File: config.mk
export PLATFORM = asap7
export DESIGN_NAME = vde_addrgen
export DESIGN_NICKNAME = d
export VERILOG_FILES = /design/src/rtl/vde_addrgen.sv
export SDC_FILE = /design/constraint.sdc
export NUM_CORES = 1
export LEC_CHECK = 0
export BUFFER_PORTS_ARGS = -buffer_cell BUFx2_ASAP7_75t_R
export CAP_MARGIN = 10
export CORE_ASPECT_RATIO = 1.4
export CORE_MARGIN = 1.5
export CORE_UTILIZATION = 30
export CORNER = BC
export CTS_CLUSTER_SIZE = 12
export DETAILED_ROUTE_END_ITERATION = 16
export SLEW_MARGIN = 10
export SYNTH_ARGS = -nofsm -noshare
export SYNTH_HDL_FRONTEND = slang
export SYNTH_SLANG_ARGS = --single-unit
File: constraint.sdc
# times in ps, capacitances in fF
create_clock -name clk -period 350 [get_ports clk]
set_clock_uncertainty 15 [all_clocks]
set_input_delay 17.5 -clock clk [delete_from_list [all_inputs] [get_ports clk]]
set_output_delay 17.5 -clock clk [all_outputs]
set_load 1 [all_outputs]
File: src/rtl/vde_addrgen.sv
// Frame-buffer read-address generator driven by the timing controller's data-enable.
// Supports integer pixel/line replication and double-buffered frame banks.
module vde_addrgen #(
    parameter int unsigned ADDR_W    = 18,
    parameter int unsigned H_ACTIVE  = 640,
    parameter int unsigned V_ACTIVE  = 480,
    parameter int unsigned H_DIV     = 2,
    parameter int unsigned V_DIV     = 2,
    parameter int unsigned BASE_ADDR = 0,
    parameter int unsigned BANK_SIZE = 76800
) (
    input  logic              clk,
    input  logic              Reset_Main,
    input  logic              VtcVde,
    input  logic              VtcVsync,
    input  logic              bank_sel,
    output logic [ADDR_W-1:0] addr,
    output logic              en_ram,
    output logic              line_done,
    output logic              frame_done,
    output logic              ovf_err
);

    localparam int unsigned SRC_W  = H_ACTIVE / H_DIV;
    localparam int unsigned SRC_H  = V_ACTIVE / V_DIV;
    localparam int unsigned HSUB_W = (H_DIV > 1) ? $clog2(H_DIV) : 1;
    localparam int unsigned COL_W  = (SRC_W > 1) ? $clog2(SRC_W) : 1;
    localparam int unsigned VSUB_W = (V_DIV > 1) ? $clog2(V_DIV) : 1;
    localparam int unsigned ROW_W  = (SRC_H > 1) ? $clog2(SRC_H) : 1;
    localparam int unsigned PIX_W  = $clog2(H_ACTIVE + 1);

    localparam logic [HSUB_W-1:0] HSUB_LAST = HSUB_W'(H_DIV - 1);
    localparam logic [COL_W-1:0]  COL_LAST  = COL_W'(SRC_W - 1);
    localparam logic [VSUB_W-1:0] VSUB_LAST = VSUB_W'(V_DIV - 1);
    localparam logic [ROW_W-1:0]  ROW_LAST  = ROW_W'(SRC_H - 1);
    localparam logic [PIX_W-1:0]  PIX_MAX   = PIX_W'(H_ACTIVE);
    localparam logic [ADDR_W-1:0] BASE_A    = ADDR_W'(BASE_ADDR);
    localparam logic [ADDR_W-1:0] BANK_A    = ADDR_W'(BANK_SIZE);
    localparam logic [ADDR_W-1:0] SRC_W_A   = ADDR_W'(SRC_W);

    logic [HSUB_W-1:0] hsub_q, hsub_d;
    logic [COL_W-1:0]  col_q, col_d;
    logic [VSUB_W-1:0] vsub_q, vsub_d;
    logic [ROW_W-1:0]  row_q, row_d;
    logic [PIX_W-1:0]  pix_q, pix_d;
    logic              bank_q, bank_d;
    logic              vde_dly_q, vs_dly_q;
    logic [ADDR_W-1:0] addr_q, addr_d;
    logic              en_q, en_d;
    logic              line_done_q, line_done_d;
    logic              frame_done_q, frame_done_d;
    logic              ovf_q, ovf_d;

    logic line_end, frame_start;

    assign line_end    = vde_dly_q & ~VtcVde;
    assign frame_start = ~vs_dly_q & VtcVsync;

    always_comb begin
        hsub_d       = hsub_q;
        col_d        = col_q;
        vsub_d       = vsub_q;
        row_d        = row_q;
        pix_d        = pix_q;
        bank_d       = bank_q;
        addr_d       = addr_q;
        en_d         = 1'b0;
        line_done_d  = 1'b0;
        frame_done_d = 1'b0;
        ovf_d        = ovf_q;

        if (line_end) begin
            line_done_d = 1'b1;
            hsub_d      = '0;
            col_d       = '0;
            pix_d       = '0;
            if (vsub_q == VSUB_LAST) begin
                vsub_d = '0;
                if (row_q == ROW_LAST) begin
                    row_d        = '0;
                    frame_done_d = 1'b1;
                end else begin
                    row_d = row_q + ROW_W'(1);
                end
            end else begin
                vsub_d = vsub_q + VSUB_W'(1);
            end
        end

        // Frame start overrides line-end bookkeeping and feeds a coincident pixel.
        if (frame_start) begin
            hsub_d = '0;
            col_d  = '0;
            vsub_d = '0;
            row_d  = '0;
            pix_d  = '0;
            bank_d = bank_sel;
        end

        if (VtcVde) begin
            en_d   = 1'b1;
            addr_d = BASE_A + (bank_d ? BANK_A : '0)
                   + ADDR_W'(row_d) * SRC_W_A + ADDR_W'(col_d);
            if (hsub_d == HSUB_LAST) begin
                hsub_d = '0;
                col_d  = (col_d == COL_LAST) ? '0 : col_d + COL_W'(1);
            end else begin
                hsub_d = hsub_d + HSUB_W'(1);
            end
            if (pix_d == PIX_MAX) begin
                ovf_d = 1'b1;
            end else begin
                pix_d = pix_d + PIX_W'(1);
            end
        end
    end

    always_ff @(posedge clk or negedge Reset_Main) begin
        if (!Reset_Main) begin
            hsub_q       <= '0;
            col_q        <= '0;
            vsub_q       <= '0;
            row_q        <= '0;
            pix_q        <= '0;
            bank_q       <= 1'b0;
            vde_dly_q    <= 1'b0;
            vs_dly_q     <= 1'b0;
            addr_q       <= '0;
            en_q         <= 1'b0;
            line_done_q  <= 1'b0;
            frame_done_q <= 1'b0;
            ovf_q        <= 1'b0;
        end else begin
            hsub_q       <= hsub_d;
            col_q        <= col_d;
            vsub_q       <= vsub_d;
            row_q        <= row_d;
            pix_q        <= pix_d;
            bank_q       <= bank_d;
            vde_dly_q    <= VtcVde;
            vs_dly_q     <= VtcVsync;
            addr_q       <= addr_d;
            en_q         <= en_d;
            line_done_q  <= line_done_d;
            frame_done_q <= frame_done_d;
            ovf_q        <= ovf_d;
        end
    end

    assign addr       = addr_q;
    assign en_ram     = en_q;
    assign line_done  = line_done_q;
    assign frame_done = frame_done_q;
    assign ovf_err    = ovf_q;

endmodule

File: asap7_excerpts/config.mk
# Excerpt of asap7/config.mk
# A value set with ?= is a default, which the design's own settings replace.
export DONT_USE_CELLS          = *x1p*_ASAP7* *xp*_ASAP7*
export DONT_USE_CELLS          += SDF* ICG*
export IO_PLACER_H             ?= M4
export IO_PLACER_V             ?= M5
export MIN_ROUTING_LAYER       ?= M2
export MIN_CLK_ROUTING_LAYER   ?= M4
export MAX_ROUTING_LAYER       ?= M7
File: asap7_excerpts/tech.lef
# Excerpt of asap7/lef/asap7_tech_1x_201209.lef
LAYER M2
  TYPE ROUTING ;
  DIRECTION HORIZONTAL ;
  WIDTH 0.018 ;
  PITCH 0.045 0.036 ;
END M2
LAYER M3
  TYPE ROUTING ;
  DIRECTION VERTICAL ;
  PITCH 0.036 ;
  WIDTH 0.018 ;
END M3
LAYER M4
  TYPE ROUTING ;
  DIRECTION HORIZONTAL ;
  PITCH 0.048 ;
  WIDTH 0.024 ;
END M4
LAYER M5
  TYPE ROUTING ;
  DIRECTION VERTICAL ;
  PITCH 0.048 ;
  WIDTH 0.024 ;
END M5
LAYER M6
  TYPE ROUTING ;
  DIRECTION HORIZONTAL ;
  PITCH 0.064 ;
  WIDTH 0.032 ;
END M6
LAYER M7
  TYPE ROUTING ;
  DIRECTION VERTICAL ;
  PITCH 0.064 ;
  WIDTH 0.032 ;
  TYPE ROUTING ;
  DIRECTION VERTICAL ;
END M7
# Excerpt of asap7/lef/asap7sc7p5t_28_R_1x_220121a.lef
SITE asap7sc7p5t
  CLASS CORE ;
  SIZE 0.054 BY 0.270 ;
END asap7sc7p5t
File: asap7_excerpts/setRC.tcl
# Excerpt of asap7/setRC.tcl
# Resistance in kohm and capacitance in fF, per um of wire. Final timing uses extracted values instead.
set_layer_rc -layer M2 -resistance 4.62311E-02 -capacitance 1.84542E-01
set_layer_rc -layer M3 -resistance 3.63251E-02 -capacitance 1.53955E-01
set_layer_rc -layer M4 -resistance 2.03083E-02 -capacitance 1.89434E-01
set_layer_rc -layer M5 -resistance 1.93005E-02 -capacitance 1.71593E-01
set_layer_rc -layer M6 -resistance 1.18619E-02 -capacitance 1.76146E-01
set_layer_rc -layer M7 -resistance 1.25311E-02 -capacitance 1.47030E-01
set_wire_rc -signal -resistance 3.23151E-02 -capacitance 1.73323E-01
set_wire_rc -clock -resistance 5.13971E-02 -capacitance 1.44549E-01
File: asap7_excerpts/cells.lib
/* An excerpt, not the whole library; the values are those that the flow read. Cells: for some kinds
   of gate, the type with the most instances after synthesis of run 1. Some cells of the worst setup
   path after synthesis of run 1 are included. Delay tables are given for some arcs of that path,
   cut to the rows and columns near its slews and loads. Of an arc's conditions, only those that set
   its delay on the path are kept. Further tables are examples, with their first few index points
   only. All files have the units and conditions of the first. Everything else is left out. */
/* asap7/lib/NLDM/asap7sc7p5t_AO_RVT_FF_nldm_211120.lib.gz */
library (asap7sc7p5t_AO_RVT_FF_nldm_211120) {
  delay_model : table_lookup;
  capacitive_load_unit (1,ff);
  leakage_power_unit : "1pW";
  time_unit : "1ps";
  voltage_unit : "1V";
  input_threshold_pct_fall : 50;
  input_threshold_pct_rise : 50;
  nom_temperature : 0;
  nom_voltage : 0.77;
  output_threshold_pct_fall : 50;
  output_threshold_pct_rise : 50;
  slew_lower_threshold_pct_fall : 10;
  slew_lower_threshold_pct_rise : 10;
  slew_upper_threshold_pct_fall : 90;
  slew_upper_threshold_pct_rise : 90;
  operating_conditions (PVT_0P77V_0C) {
    process : 1;
    temperature : 0;
    voltage : 0.77;
  }
  power_lut_template (power_template_7x7_x1) {
    variable_1 : input_transition_time;
    variable_2 : total_output_net_capacitance;
  }
  cell (AO21x1_ASAP7_75t_R) {
    area : 0.08748;
    leakage_power () {
      value : 82.0151;
    }
    pin (Y) {
      direction : output;
      function : "(A1 * A2) + (B)";
      max_capacitance : 46.08;
      internal_power () {
        related_pin : "B";
        when : "(!A1 * !A2)";
        rise_power (power_template_7x7_x1) {
          index_1 ("5, 10");
          index_2 ("0.72, 1.44, 2.88");
          values ( \
            "0.124563, 0.130423, 0.135505", \
            "0.118582, 0.123404, 0.128664" \
          );
        }
      }
    }
    pin (A1) {
      direction : input;
      capacitance : 0.620008;
    }
    pin (A2) {
      direction : input;
      capacitance : 0.634173;
    }
    pin (B) {
      direction : input;
      capacitance : 0.634463;
    }
  }
}
/* asap7/lib/NLDM/asap7sc7p5t_INVBUF_RVT_FF_nldm_220122.lib.gz */
library (asap7sc7p5t_INVBUF_RVT_FF_nldm_211120) {
  lu_table_template (delay_template_7x7_x1) {
    variable_1 : input_net_transition;
    variable_2 : total_output_net_capacitance;
  }
  cell (BUFx6f_ASAP7_75t_R) {
    area : 0.1458;
    pin (Y) {
      direction : output;
      function : "A";
      max_capacitance : 184.32;
      timing () {
        related_pin : "A";
        timing_sense : positive_unate;
        timing_type : combinational;
        cell_fall (delay_template_7x7_x1) {
          index_1 ("5, 10, 20");
          index_2 ("2.88, 5.76, 11.52, 23.04");
          values ( \
            "11.6621, 13.293, 16.0337, 20.8956", \
            "13.3651, 14.9841, 17.745, 22.5971", \
            "16.4406, 18.0847, 20.795, 25.6444" \
          );
        }
      }
    }
    pin (A) {
      direction : input;
      capacitance : 1.33316;
    }
  }
  cell (INVx1_ASAP7_75t_R) {
    area : 0.04374;
    leakage_power () {
      value : 32.6162;
    }
    pin (Y) {
      direction : output;
      function : "!A";
      max_capacitance : 46.08;
    }
    pin (A) {
      direction : input;
      capacitance : 0.683716;
    }
  }
  cell (INVx4_ASAP7_75t_R) {
    area : 0.08748;
    pin (Y) {
      direction : output;
      function : "!A";
      max_capacitance : 184.32;
      timing () {
        related_pin : "A";
        timing_sense : negative_unate;
        timing_type : combinational;
        cell_fall (delay_template_7x7_x1) {
          index_1 ("10, 20, 40");
          index_2 ("2.88, 5.76, 11.52");
          values ( \
            "5.67323, 7.83062, 11.2904", \
            "7.1301, 9.94438, 14.2799", \
            "8.92144, 12.7233, 18.5092" \
          );
        }
      }
    }
    pin (A) {
      direction : input;
      capacitance : 2.5933;
    }
  }
}
/* asap7/lib/NLDM/asap7sc7p5t_OA_RVT_FF_nldm_211120.lib.gz */
library (asap7sc7p5t_OA_RVT_FF_nldm_211120) {
  lu_table_template (delay_template_7x7_x1) {
    variable_1 : input_net_transition;
    variable_2 : total_output_net_capacitance;
  }
  cell (OA33x2_ASAP7_75t_R) {
    area : 0.1458;
    pin (Y) {
      direction : output;
      function : "(A1 * B1) + (A1 * B2) + (A1 * B3) + (A2 * B1) + (A2 * B2) + (A2 * B3) + (A3 * B1) + (A3 * B2) + (A3 * B3)";
      max_capacitance : 92.16;
      timing () {
        related_pin : "B1";
        timing_sense : positive_unate;
        timing_type : combinational;
        when : "(A1 * !A2 * !A3 * !B2 * !B3)";
        cell_fall (delay_template_7x7_x1) {
          index_1 ("5, 10");
          index_2 ("1.44, 2.88");
          values ( \
            "26.1078, 29.4156", \
            "26.9047, 30.2024" \
          );
        }
      }
    }
    pin (A1) {
      direction : input;
      capacitance : 0.578531;
    }
    pin (A2) {
      direction : input;
      capacitance : 0.549407;
    }
    pin (A3) {
      direction : input;
      capacitance : 0.613542;
    }
    pin (B1) {
      direction : input;
      capacitance : 0.612837;
    }
    pin (B2) {
      direction : input;
      capacitance : 0.593412;
    }
    pin (B3) {
      direction : input;
      capacitance : 0.648884;
    }
  }
}
/* asap7/lib/NLDM/asap7sc7p5t_SIMPLE_RVT_FF_nldm_211120.lib.gz */
library (asap7sc7p5t_SIMPLE_RVT_FF_nldm_250407) {
  lu_table_template (delay_template_7x7) {
    variable_1 : input_net_transition;
    variable_2 : total_output_net_capacitance;
  }
  cell (FAx1_ASAP7_75t_R) {
    area : 0.20412;
    pin (CON) {
      direction : output;
      function : "(!A * !B) + (!A * !CI) + (!B * !CI)";
      max_capacitance : 46.08;
    }
    pin (SN) {
      direction : output;
      function : "(A * B * !CI) + (A * !B * CI) + (!A * B * CI) + (!A * !B * !CI)";
      max_capacitance : 46.08;
      timing () {
        related_pin : "CON";
        timing_sense : negative_unate;
        timing_type : combinational_fall;
        when : "(A * B * !CI)";
        cell_fall (delay_template_7x7) {
          index_1 ("20, 40, 80, 160");
          index_2 ("0.72, 1.44, 2.88");
          values ( \
            "10.9948, 13.9784, 18.8342", \
            "13.8285, 17.8343, 24.2401", \
            "17.2182, 22.5335, 31.1232", \
            "21.0474, 28.0809, 39.5553" \
          );
        }
      }
    }
    pin (A) {
      direction : input;
      capacitance : 2.04328;
    }
    pin (B) {
      direction : input;
      capacitance : 2.24198;
    }
    pin (CI) {
      direction : input;
      capacitance : 1.65129;
    }
  }
  cell (OR3x1_ASAP7_75t_R) {
    area : 0.08748;
    cell_leakage_power : 72.8067;
    leakage_power () {
      value : 72.8067;
    }
    pin (Y) {
      direction : output;
      function : "(A) + (B) + (C)";
      max_capacitance : 46.08;
    }
    pin (A) {
      direction : input;
      capacitance : 0.653695;
    }
    pin (B) {
      direction : input;
      capacitance : 0.613187;
    }
    pin (C) {
      direction : input;
      capacitance : 0.646268;
    }
  }
}
/* asap7/lib/NLDM/asap7sc7p5t_SEQ_RVT_FF_nldm_220123.lib */
library (asap7sc7p5t_SEQ_RVT_FF_nldm_220123) {
  lu_table_template (delay_template_7x7) {
    variable_1 : input_net_transition;
    variable_2 : total_output_net_capacitance;
  }
  power_lut_template (passive_power_template_7x1) {
    variable_1 : input_transition_time;
  }
  cell (DFFASRHQNx1_ASAP7_75t_R) {
    area : 0.37908;
    leakage_power () {
      value : 190.671;
    }
    pin (QN) {
      direction : output;
      function : "IQN";
      max_capacitance : 46.08;
      timing () {
        related_pin : "CLK";
        timing_sense : non_unate;
        timing_type : rising_edge;
        cell_fall (delay_template_7x7) {
          index_1 ("5, 10");
          index_2 ("1.44, 2.88, 5.76");
          values ( \
            "40.4407, 46.7566, 56.3899", \
            "41.9779, 48.2945, 57.9249" \
          );
        }
      }
    }
    pin (CLK) {
      direction : input;
      capacitance : 0.503152;
      internal_power () {
        when : "(!D * !RESETN * !SETN * !QN)";
        rise_power (passive_power_template_7x1) {
          index_1 ("5, 10, 20");
          values ( \
            "0.3345, 0.32966, 0.324972" \
          );
        }
      }
    }
    pin (D) {
      direction : input;
      capacitance : 0.623429;
    }
    pin (RESETN) {
      direction : input;
      capacitance : 0.802909;
    }
    pin (SETN) {
      direction : input;
      capacitance : 1.16446;
    }
    ff (IQN,IQNN) {
      clear : "!SETN";
      clocked_on : "CLK";
      next_state : "!D";
      preset : "!RESETN";
    }
  }
}
== Yosys cells after proc, flatten, opt, wreduce, memory -nomap -nowiden ==
Index checks and enable logic that the tools add are counted.
Widths: inputs -> output; s select.

* Output and inout port bits: 22
* Register bits: 54
* Bits of input ports: 5
* Word-level logic and storage cells: 57

* Eq/ne operators: 3
* Multiply operators: 1
* Add/sub/neg operators: 7
* Reduce and logical (&&, ||, !) cells: 2
* Bitwise logic cells: 4
* Multiplexer cells: 27

{| class="wikitable"
|+ Operators by type and width
! cell !! count
|-
| $mux 9 || 5
|-
| $mux 10 || 4
|-
| $mux 8 || 4
|-
| $add 17x17->18 || 1
|-
| $add 18x9->18 || 1
|-
| $mux 17 || 1
|-
| $mux 1 || 13
|-
| $mul 8x3->11 const B || 1
|-
| $add 10x1->10 const B || 1
|-
| $eq 10x10->1 const B || 1
|-
| $add 9x1->9 const B || 1
|-
| $eq 9x9->1 const B || 1
|-
| $add 8x1->8 const B || 1
|-
| $eq 8x8->1 const B || 1
|-
| $add 1x1->1 const B || 2
|-
| $and 1x1->1 || 2
|-
| $not 1->1 || 2
|-
| $reduce_and 2->1 || 1
|-
| $reduce_bool 2->1 || 1
|}

== Longest topological paths before layout ==
Gate-level depths: netlist of run 1.

* Depth in word-level cells: 8
* Mapped depth: 17

== Worst setup path after synthesis of run 1 ==
OpenSTA, ideal clock, no wires.

* Path type: reg2reg
* Start: register vsub_q
* End: register addr_q[16], in the netlist addr[16]
* Data required time: 329.1 ps
* Stages on the path, launching flop included: 16
* Data arrival time: 383.4 ps
* Setup slack: -54.4 ps
* Setup time: 5.9 ps
* Buffers on the path: 2
* Path through: DFFASRHQNx1 OR4x1 BUFx6f OA211x2 AO21x1 BUFx6f XNOR2x2 FAx1 INVx1 FAx1 FAx1 AND3x2 INVx4 MAJx2 OA33x2 OA211x2

* Word-level cells in the longest chain between the ends: 6

{| class="wikitable"
|+ Ends and longest elaborated chain
! what !! line !! text
|-
| start, declared || 43 || <nowiki>logic [VSUB_W-1:0] vsub_q, vsub_d;</nowiki>
|-
| start signal, assigned || 136 || <nowiki>vsub_q <= vsub_d;</nowiki>
|-
| $mux 8 || 77 || <nowiki>if (vsub_q == VSUB_LAST) begin</nowiki>
|-
| $mux 8 || 72 || <nowiki>if (line_end) begin</nowiki>
|-
| $mux 8 || 91 || <nowiki>if (frame_start) begin</nowiki>
|-
| net row_d[4] || 44 || <nowiki>logic [ROW_W-1:0] row_q, row_d;</nowiki>
|-
| $mul 8x3->11 || 103 || <nowiki>+ ADDR_W'(row_d) * SRC_W_A + ADDR_W'(col_d);</nowiki>
|-
| $add 17x17->18 || 103 ||
|-
| $add 18x9->18 || 103 ||
|-
| end signal, assigned || 142 || <nowiki>addr_q <= addr_d;</nowiki>
|-
| end, declared || 48 || <nowiki>logic [ADDR_W-1:0] addr_q, addr_d;</nowiki>
|}

The timed path passes the listed nets, and every way through them passes these cells.
A chain may end at the register's enable or synchronous reset.

== The excerpt's cells in the synthesized netlist of run 1 ==
{| class="wikitable"
|+ Cells by type
! cell type !! count !! area of all instances (um^2)
|-
| DFFASRHQNx1 || 53 || 20.091
|-
| INVx1 || 48 || 2.100
|-
| AO21x1 || 26 || 2.274
|-
| OR3x1 || 21 || 1.837
|-
| FAx1 || 6 || 1.225
|-
| BUFx6f || 5 || 0.729
|-
| OA33x2 || 1 || 0.146
|-
| INVx4 || 1 || 0.087
|-
| types not in the excerpt (38) || 204 || 22.847
|-
| total || 365 || 51.336
|}

== Cell delays on the worst setup path before layout of run 1 ==
OpenSTA, ideal clock, no wires.

* Path type: reg2reg
* Clock arrival at the launching flip-flop: 0.0 ps

{| class="wikitable"
|+ Arc by arc
! cell type !! pins !! transitions !! slew at the input (ps) !! load capacitance (fF) !! cell delay (ps)
|-
| DFFASRHQNx1 || CLK -> QN || rise -> fall || 0.0 || 4.37 || 50.2
|-
| OR4x1 || A -> Y || fall -> fall || 33.9 || 1.90 || 33.3
|-
| BUFx6f || A -> Y || fall -> fall || 16.4 || 8.22 || 18.1
|-
| OA211x2 || A1 -> Y || fall -> fall || 10.6 || 0.63 || 21.9
|-
| AO21x1 || B -> Y || fall -> fall || 9.2 || 1.33 || 17.8
|-
| BUFx6f || A -> Y || fall -> fall || 10.1 || 4.84 || 14.5
|-
| XNOR2x2 || A -> Y || fall -> fall || 7.5 || 2.24 || 21.2
|-
| FAx1 || B -> CON || fall -> rise || 10.6 || 2.41 || 25.5
|-
| FAx1 || CON -> SN || rise -> fall || 42.7 || 0.68 || 13.9
|-
| INVx1 || A -> Y || fall -> rise || 20.5 || 2.24 || 14.2
|-
| FAx1 || B -> CON || rise -> fall || 18.1 || 1.65 || 19.9
|-
| FAx1 || CI -> CON || fall -> rise || 26.8 || 1.28 || 23.0
|-
| AND3x2 || A -> Y || rise -> rise || 33.8 || 3.83 || 31.5
|-
| INVx4 || A -> Y || rise -> fall || 17.9 || 3.51 || 7.4
|-
| MAJx2 || B -> Y || fall -> fall || 8.7 || 0.61 || 20.2
|-
| OA33x2 || B1 -> Y || fall -> fall || 6.8 || 0.44 || 24.1
|-
| OA211x2 || C -> Y || fall -> fall || 9.4 || 0.62 || 26.8
|}

* Data arrival time: 383.4 ps
* Data required time: 329.1 ps
* Setup slack: -54.4 ps

==> results of run 1 <==
report_power, final:
part	leakage, µW	switching (µW)	internal (µW)
Sequential	0.00561	10.1	165
Combinational	0.0297	53.5	52.4
Clock	0.000627	85.4	42.2
layer usage:
metal  vias to the layer above  track usage [%]  share of wire, %
M2                        2029             9.45                38
M5                           0             1.19               1.7
M4                          14             1.03               5.0
M6                           0                0                 0
M7                           -                0                 0
M3                         110             10.2                55
M1                        1422                -                 -
repair_timing:
item | in CTS | in global routing
hold buffers | 9 | 0
endpoints found under the hold margin | 54 | 0
endpoints found under the setup margin | 6 | 6
resized for setup | 2 | 0
pin swaps | 1 | 5
setup buffers | 0 | 3
worst max-delay path: stages, from the launching register on:
cell	delay (ps)
DFFASRHQNx1	52
BUFx3	20
OA31x2	16
AO221x2	29
OR3x1	22
INVx1	9
FAx1	14
INVx1	12
FAx1	19
NOR2x1	15
FAx1	20
FAx1	24
AND3x2	30
INVx4	8
MAJx2	20
OA33x2	24
OA211x2	26
flip-flops by register name, summed over array words and instances, names as in the netlist:
name,count
bank_q,1
en_ram,1
addr,18
row_q,8
vsub_q,1
col_q,9
ovf_err,1
line_done,1
vs_dly_q,1
frame_done,1
hsub_q,1
pix_q,10
kinds of logic after synthesis:
group,Yosys count
fa+ha+maj,8
buf+inv,72
simple gates,129
flops,53
xor+xnor,27
other cells,1
compound gates,75
through the flow:
step	std cells	cell area, µm²	setup slack, ps
final	613	63.9	-28.0
after global routing	613	63.9	-41.8
after detailed placement	593	61.8	-29.2
after global placement	593	61.8	-24.7
after floorplan	417	53.6	-45.1
after CTS	610	63.6	-31.1
final cells by class:
class / instances / share of cell area, %
Multi-Input combinational cell: 239 / 42.0
Clock buffer: 5 / 0.799
Clock inverter: 3 / 0.822
Timing Repair Buffer: 97 / 12.6
Tap cell: 112 / 5.11
Sequential cell: 53 / 31.5
Inverter: 51 / 3.61
Tie cell: 53 / 3.63
worst paths after layout:
check	from	to	slack, ps	depth (start not counted)
min in group clk	bank_sel	bank_q	1	4
worst min-delay path	Reset_Main	frame_done	-1	2
worst min register to register	addr[4]	addr[4]	24	1
worst max-delay path	en_ram	addr[16]	-28	16
max in group asynchronous	Reset_Main	col_q[7]	286	2
worst max register to register	en_ram	addr[16]	-28	16
cell usage in the layout, fill, tap and decap left out, drive strengths merged, types with 15 or more instances in the layout:
cell,count
NOR2,19
XNOR2,20
TIEHI,53
DFFASRHQN,53
BUF,102
OR3,25
AND2,18
INV,53
OAI21,17
AND3,20
NAND2,15
AO21,26
==> results.yml, run 1 <==
floorplanning:
  io-pin-count: 27
  die_area_um2: 260
  die_x_um: 14.1
  die_y_um: 18.5
  row_count: 56
  core_um2: 167
  initial_core_util_pct: 30.8
detailed_routing:
  routed_wl_um: 940
  routed_via_density: 5.83
  drc_errors: 0
  drt_first_pass_iters: 3
  avgRoutedWirePerCell_um: 1.53
  drtIter0Drc: 42
  ant_nets: 0
  dr_wl_m4_um: 47
  wl_m2_um: 359
  num_vias: 3575
  wl_m3_um: 517
clock_tree:
  htreeDepth: 2
  root_buffer: "BUFx4"
  clock_sink_count: 53
  cts_tree: "done"
  clkLatencyLatePin_ps: 47
  clock_path_buffers: 2
  numCtsBuffers: 5
  clkTransAtPathRegs_ps: 24
setup_path:
  required_ps: 378
  crit_fanout: 4
  critPathCaptureType: "flip-flop"
  path_class: "reg -> reg"
  crit_path_start_kind: "flip-flop"
  cp.arrival_ps: 406
synth:
  ys_warn_count: 1
  yosys-top-cells-count: "DFFASRHQNx1, INVx1, AO21x1"
  yosysSeqAreaShare_pct: 39.1
  synth_simple_gate_area_share_pct: 23.6
  synth_top_area_share_pct: 39.1
  netlist_top_cells_area: "DFFASRHQNx1, XNOR2x2, AO21x1"
  synth_comb_area_leader: "simple AND/OR/NAND/NOR gates"
  ys.flop_type: "DFFASRHQNx1"
  synthAdderAreaFrac_pct: 2.90
  synth_xor_area_share_pct: 8.44
  yosysMostFrequentCell: "DFFASRHQNx1"
  syn_inst: 365
  async_flop_share_pct: 100
  syn_area_um2: 51.3
  synth_compound_gate_area_share_pct: 17.2
  ys_seq_elements: 53
  syn_area_per_cell_um2: 0.141
  synth_cell_type_count: 46
  synth_area_leader_cell: "DFFASRHQNx1"
timing:
  slew_headroom_pct: 44.1
  grt_setup_unrepaired: "true"
  setup_viol_count_final: 5
  min_period_over_period_pct: 108
  finalSetupTns_ps: -110
  fin_crit_ps: 378
  layout_setup_ws_ps: -28.0
  hold_slack_ps: -1.40
  hold_viol_final: 2
  fmax_mhz: 2650
  tightest_slew_ps: 179
  finalMaxSlewViolations: 0
global_routing:
  grt_pass1_vias: 3421
  grt_pass1_wl_mm: 1.57
  grt_max_degree: 54
  overflow: 0
  grt_use_total_pct: 4.53
layout:
  seqCellArea_um2: 20.1
  synthToLayoutAreaGrowth_pct: 24.4
  multi_input_area_um2: 26.8
  nNetsFinal: 511
  fillCellCount: 834
  antenna_cells: 0
  drive_above_1_share_pct: 39.1
  utilization_pct: 38.3
placed_design:
  dpl.hpwl_um: 732
  portBuffers: 26
  gp_congestion: 0.539
outcome:
  violations: "negative hold slack, negative setup slack"
  status: "complete, but fails checks"
worst_hold_path:
  hp-class: "in -> async"
pwr:
  total_leakage_power_uw: 0.0359
  power_density_nw_per_um2: 6400
  ir_drop_mv: 3.03
  total_power_uw: 408
flow_run:
  drv_cap: 0
Note: power is estimated with default switching activity, not from simulation.
==> run 2: changes to the inputs <==
Settings changed: MAX_ROUTING_LAYER set to M5, SKIP_LAST_GASP set to 1.
==> run 2 against run 1 <==
Effect of this change: the run still ends with negative hold slack, negative setup slack unresolved; clock power about the same; combinational power is essentially flat; critical path depth unchanged; via count shrank 1.1%; first-iteration DRC count increased by 36%; total power about the same; sequential share of layout area about the same; final area up 0.14%; worst setup slack better by 3.5 ps; cell count is 0.16% higher; count of clock-buffer cells in the layout is the same; largest cell class unchanged.
==> results.yml, run 2 (same netlist as run 1, synthesis figures left out) <==
detailed_routing:
  wl_m2_um: 354
  avgRoutedWirePerCell_um: 1.52
  drtIter0Drc: 57
  num_vias: 3534
  drt_first_pass_iters: 3
  ant_nets: 0
  routed_via_density: 5.76
  drc_errors: 0
  routed_wl_um: 931
  dr_wl_m4_um: 42
  highest_layer: "M5"
  wl_m3_um: 514
pwr:
  power_density_nw_per_um2: 6380
  pwr-share-seq_pct: 42.9
  p_comb_share_pct: 26.3
  p_sw_uw: 148
  internal_power_uw: 260
  switching_share_pct: 36.2
  clkPwrFrac_pct: 30.9
  ir_drop_mv: 3.76
  total_leakage_power_uw: 0.0360
timing:
  finalMaxSlewViolations: 0
  fmax_mhz: 2670
  tightest_slew_ps: 242
  grt_setup_unrepaired: "true"
  hold_viol_final: 8
  min_period_over_period_pct: 107
  hold_slack_ps: -20.6
  finalSetupTns_ps: -90.3
  slew_headroom_pct: 24.4
  layout_setup_ws_ps: -24.5
  setup_viol_count_final: 5
  fin_crit_ps: 375
layout:
  fillCellCount: 797
  nNetsFinal: 512
  antenna_cells: 0
  mostFrequentLayoutCell: "BUFx3"
  largest_register_ffs: 18
  synthToLayoutAreaGrowth_pct: 24.6
  final_cell_mix: "BUFx3, DFFASRHQNx1, TIEHIx1"
  drive_above_1_share_pct: 39.2
floorplanning:
  die_area_um2: 260
  io-pin-count: 27
  die_y_um: 18.5
  core_um2: 167
  row_count: 56
  initial_core_util_pct: 30.8
  die_x_um: 14.1
clock_tree:
  cts_tree: "done"
  numCtsBuffers: 5
  clock_sink_count: 53
  clkLatencyLatePin_ps: 46
  root_buffer: "BUFx4"
  clkTransAtPathRegs_ps: 24
  htreeDepth: 2
  clock_path_buffers: 2
global_routing:
  grt_max_degree: 54
  grt_pass1_vias: 3404
  grt_pass1_wl_mm: 1.56
  overflow: 0
  grt_use_total_pct: 5.88
placed_design:
  dpl.hpwl_um: 743
  gp_congestion: 0.585
  pre_cts_slack_ps: -28.6
  portBuffers: 26
setup_path:
  r2r_cells: 16
  cp.arrival_ps: 402
  required_ps: 378
  path_class: "reg -> reg"
  critPathCaptureType: "flip-flop"
  crit_path_start_kind: "flip-flop"
  crit_fanout: 4
outcome:
  violations: "negative hold slack, negative setup slack"
  status: "complete, but fails checks"
flow_run:
  drv_cap: 0
worst_hold_path:
  hp-class: "in -> async"
## run 2: critical path, stage by stage (launching register included)
cell         delay, ps
DFFASRHQNx1         52
BUFx3               20
OA31x2              16
AO221x2             29
OR3x1               21
INVx1                9
FAx1                13
INVx1               12
FAx1                19
NOR2x1              14
FAx1                20
FAx1                24
AND3x2              30
INVx4                7
MAJx2               19
OA33x2              24
OA211x2             26
## run 2: per-layer routing
metal / up-vias / global-route usage (%)
M7: - / -
M6: 0 / -
M5: 0 / 1.36
M4: 14 / 0.781
M3: 94 / 10.3
M2: 2002 / 9.28
M1: 1424 / -
## run 2: stage by stage
step | total power (µW) | cells | hold WS, ps | util [%] | area, µm²
finish | 408 | 614 | -20.6 | 38.4 | 63.9
global route | 426 | 614 | 1.56 | 38.4 | 63.9
CTS | 413 | 612 | 0.625 | 38.3 | 63.8
detailed placement | 284 | 593 | 9.36 | 37.1 | 61.8
global placement | 283 | 593 | 9.22 | 37.1 | 61.8
floorplan | 250 | 417 | -14.4 | - | 53.6
## run 2: power groups by stage
stage	Combinational [µW]	Sequential (µW)	Clock, µW
3_3_place_gp	103	180	0
5_1_grt	114	176	137
3_5_place_dp	104	180	0
2_1_floorplan	69.6	180	0
4_1_cts	107	175	131
6_report	107	175	126
## run 2: what timing repair did
| item | in CTS | in global routing |
|---|---|---|
| setup buffers | 2 | 2 |
| pin swaps | 4 | 2 |
| hold endpoints to repair | 58 | 0 |
| hold buffers | 9 | 0 |
| gates resized for setup | 2 | 0 |
| setup endpoints to repair | 6 | 6 |
## run 2: area by class of cell
class / instances / area, µm² / share of cell area (%)
Multi-Input combinational cell: 239 / 26.8 / 41.9
Sequential cell: 53 / 20.1 / 31.4
Clock inverter: 3 / 0.525 / 0.821
Tie cell: 53 / 2.32 / 3.63
Tap cell: 112 / 3.27 / 5.11
Inverter: 51 / 2.30 / 3.60
Clock buffer: 5 / 0.510 / 0.798
Timing Repair Buffer: 98 / 8.12 / 12.7
## run 2: worst paths after layout
kind                                  from         end  slack [ps]
worst max-delay path                en_ram    addr[16]         -25
worst min-delay path            Reset_Main  frame_done         -21
worst max register to register      en_ram    addr[16]         -25
worst min register to register     addr[4]     addr[4]          24
max in group asynchronous       Reset_Main    col_q[0]         269
min in group clk                  bank_sel      bank_q           1
==> run 3: changes to the inputs <==
Settings changed: PLACE_DENSITY_LB_ADDON set to 0.2.
==> run 3 against run 2 <==
Effect of this change: via count is 1.2% higher; register-to-register slack about the same; maximum frequency is essentially flat; largest power group unchanged; the run still ends with negative hold slack, negative setup slack unresolved; die area did not move; non-clock buffer count is 4 higher; count of clock-buffer cells in the layout stayed put; worst setup slack worse by 0.19 ps; sequential power barely moved.
==> results.yml, run 3 (same netlist as run 1, synthesis figures left out) <==
timing:
  hold_viol_final: 6
  fin_crit_ps: 375
  finalMaxSlewViolations: 0
  layout_setup_ws_ps: -24.7
  setup_viol_count_final: 5
  fmax_mhz: 2670
  grt_setup_unrepaired: "true"
  hold_slack_ps: -17.3
  tightest_slew_ps: 220
  slew_headroom_pct: 31.4
  min_period_over_period_pct: 107
floorplanning:
  die_y_um: 18.5
  die_x_um: 14.1
  io-pin-count: 27
  die_area_um2: 260
  core_um2: 167
  row_count: 56
  initial_core_util_pct: 30.8
clock_tree:
  clock_path_buffers: 2
  root_buffer: "BUFx4"
  clkTransAtPathRegs_ps: 25
  cts_tree: "done"
  htreeDepth: 2
  numCtsBuffers: 5
  clock_sink_count: 53
  clkLatencyLatePin_ps: 46
outcome:
  status: "complete, but fails checks"
  violations: "negative hold slack, negative setup slack"
global_routing:
  grt_use_m2_pct: 10.2
  use_m4_pct: 0.719
  grt_use_total_pct: 6.23
  m3_usage_pct: 10.6
  overflow: 0
  grt_pass1_vias: 3443
  grt-busiest-layer: "M3"
  grt_max_degree: 54
  grt_pass1_wl_mm: 1.63
pwr:
  total_power_uw: 418
  power_density_nw_per_um2: 6470
  total_leakage_power_uw: 0.0370
  ir_drop_mv: 3.21
detailed_routing:
  routed_via_density: 5.79
  drc_errors: 0
  drtIter0Drc: 46
  ant_nets: 0
  drt_first_pass_iters: 3
  num_vias: 3576
  avgRoutedWirePerCell_um: 1.61
  routed_wl_um: 995
layout:
  drive_above_1_share_pct: 40.1
  seqCellArea_um2: 20.1
  nNetsFinal: 516
  mostFrequentLayoutCell: "BUFx3"
  antenna_cells: 0
  largest_register_ffs: 18
  fillCellCount: 850
  synthToLayoutAreaGrowth_pct: 25.6
  multi_input_area_um2: 26.8
  utilization_pct: 38.7
  final_cell_mix: "BUFx3, DFFASRHQNx1, TIEHIx1"
setup_path:
  critPathCaptureType: "flip-flop"
  slowest_delay_ps: 49
  crit_path_start_kind: "flip-flop"
  r2r_cells: 16
  required_ps: 378
  critical-path-top-delay-family: "adder cells"
  cp_num_cells: 16
  path_buf_inv: 4
  r2r_start: "en_ram"
  cpMaxStageDelayCell: "DFFASRHQNx1"
  path_class: "reg -> reg"
  cpMostUsedCell: "FAx1"
  worstPathCellList: "BUFx3, OA31x2, AO221x2, OR3x1, INVx1, FAx1, INVx1, FAx1, NOR2x1, FAx1, FAx1, AND3x2, INVx4, MAJx2, OA33x2, OA211x2"
  regToRegEndpoint: "addr[16]"
  crit_fanout: 3
  r2r_slack_ps: -25
  cp.arrival_ps: 402
worst_hold_path:
  hp-class: "in -> async"
placed_design:
  gp_congestion: 0.559
  portBuffers: 26
  dpl.hpwl_um: 759
flow_run:
  drv_cap: 0
[run 3: worst register-to-register path: stages (launching register included)]
cell	delay [ps]
DFFASRHQNx1	49
BUFx3	20
OA31x2	17
AO221x2	28
OR3x1	21
INVx1	9
FAx1	13
INVx1	13
FAx1	19
NOR2x1	17
FAx1	19
FAx1	24
AND3x2	30
INVx4	7
MAJx2	20
OA33x2	24
OA211x2	26
[run 3: worst max-delay path by stage]
| stage | end | from | slack (ps) |
|---|---|---|---|
| final | addr[16] | en_ram | -25 |
| after global placement | addr[16] | en_ram | -23 |
| after floorplan | addr[16] | vsub_q | -45 |
| after global routing | addr[16] | row_q[0] | -37 |
| after CTS | addr[16] | row_q[0] | -27 |
| after detailed placement | addr[16] | en_ram | -25 |
[run 3: area by class of cell]
class                           instances  share of cell area (%)
Tie cell                               53                    3.59
Multi-Input combinational cell        239                    41.6
Inverter                               51                    3.62
Clock inverter                          3                   0.814
Timing Repair Buffer                  102                    13.4
Clock buffer                            5                   0.791
Sequential cell                        53                    31.1
Tap cell                              112                    5.06
[run 3: stage by stage]
step,hold WS (ps),setup slack [ps],area (µm²),TNS (ps),instances
floorplan,-14.4,-45.1,53.6,-192,417
global route,2.99,-37.1,64.5,-161,618
CTS,2.20,-26.9,64.2,-115,615
finish,-17.3,-24.7,64.5,-89.6,618
detailed placement,21.2,-25.0,62.2,-103,596
global placement,21.8,-23.2,62.2,-95.7,596
[run 3: where the power goes]
part           total [µW]  internal, µW  switching (µW)
sequential            175           165            10.2
combinational         112          56.4            55.6
clock                 131          42.3            88.2
total                 418           263             154
[run 3: routing by layer]
metal	wire length [µm]	vias to the layer above
M2	397	2054
M6	0	0
M4	28	18
M1	-	1432
M5	27	0
M7	0	-
M3	542	72
[run 3: repair_timing]
action	CTS	global route
hold buffers	9	0
endpoints found under the setup margin	6	6
setup buffers	2	3
resized for setup	3	2
pin swaps	8	6
endpoints found under the hold margin	39	0
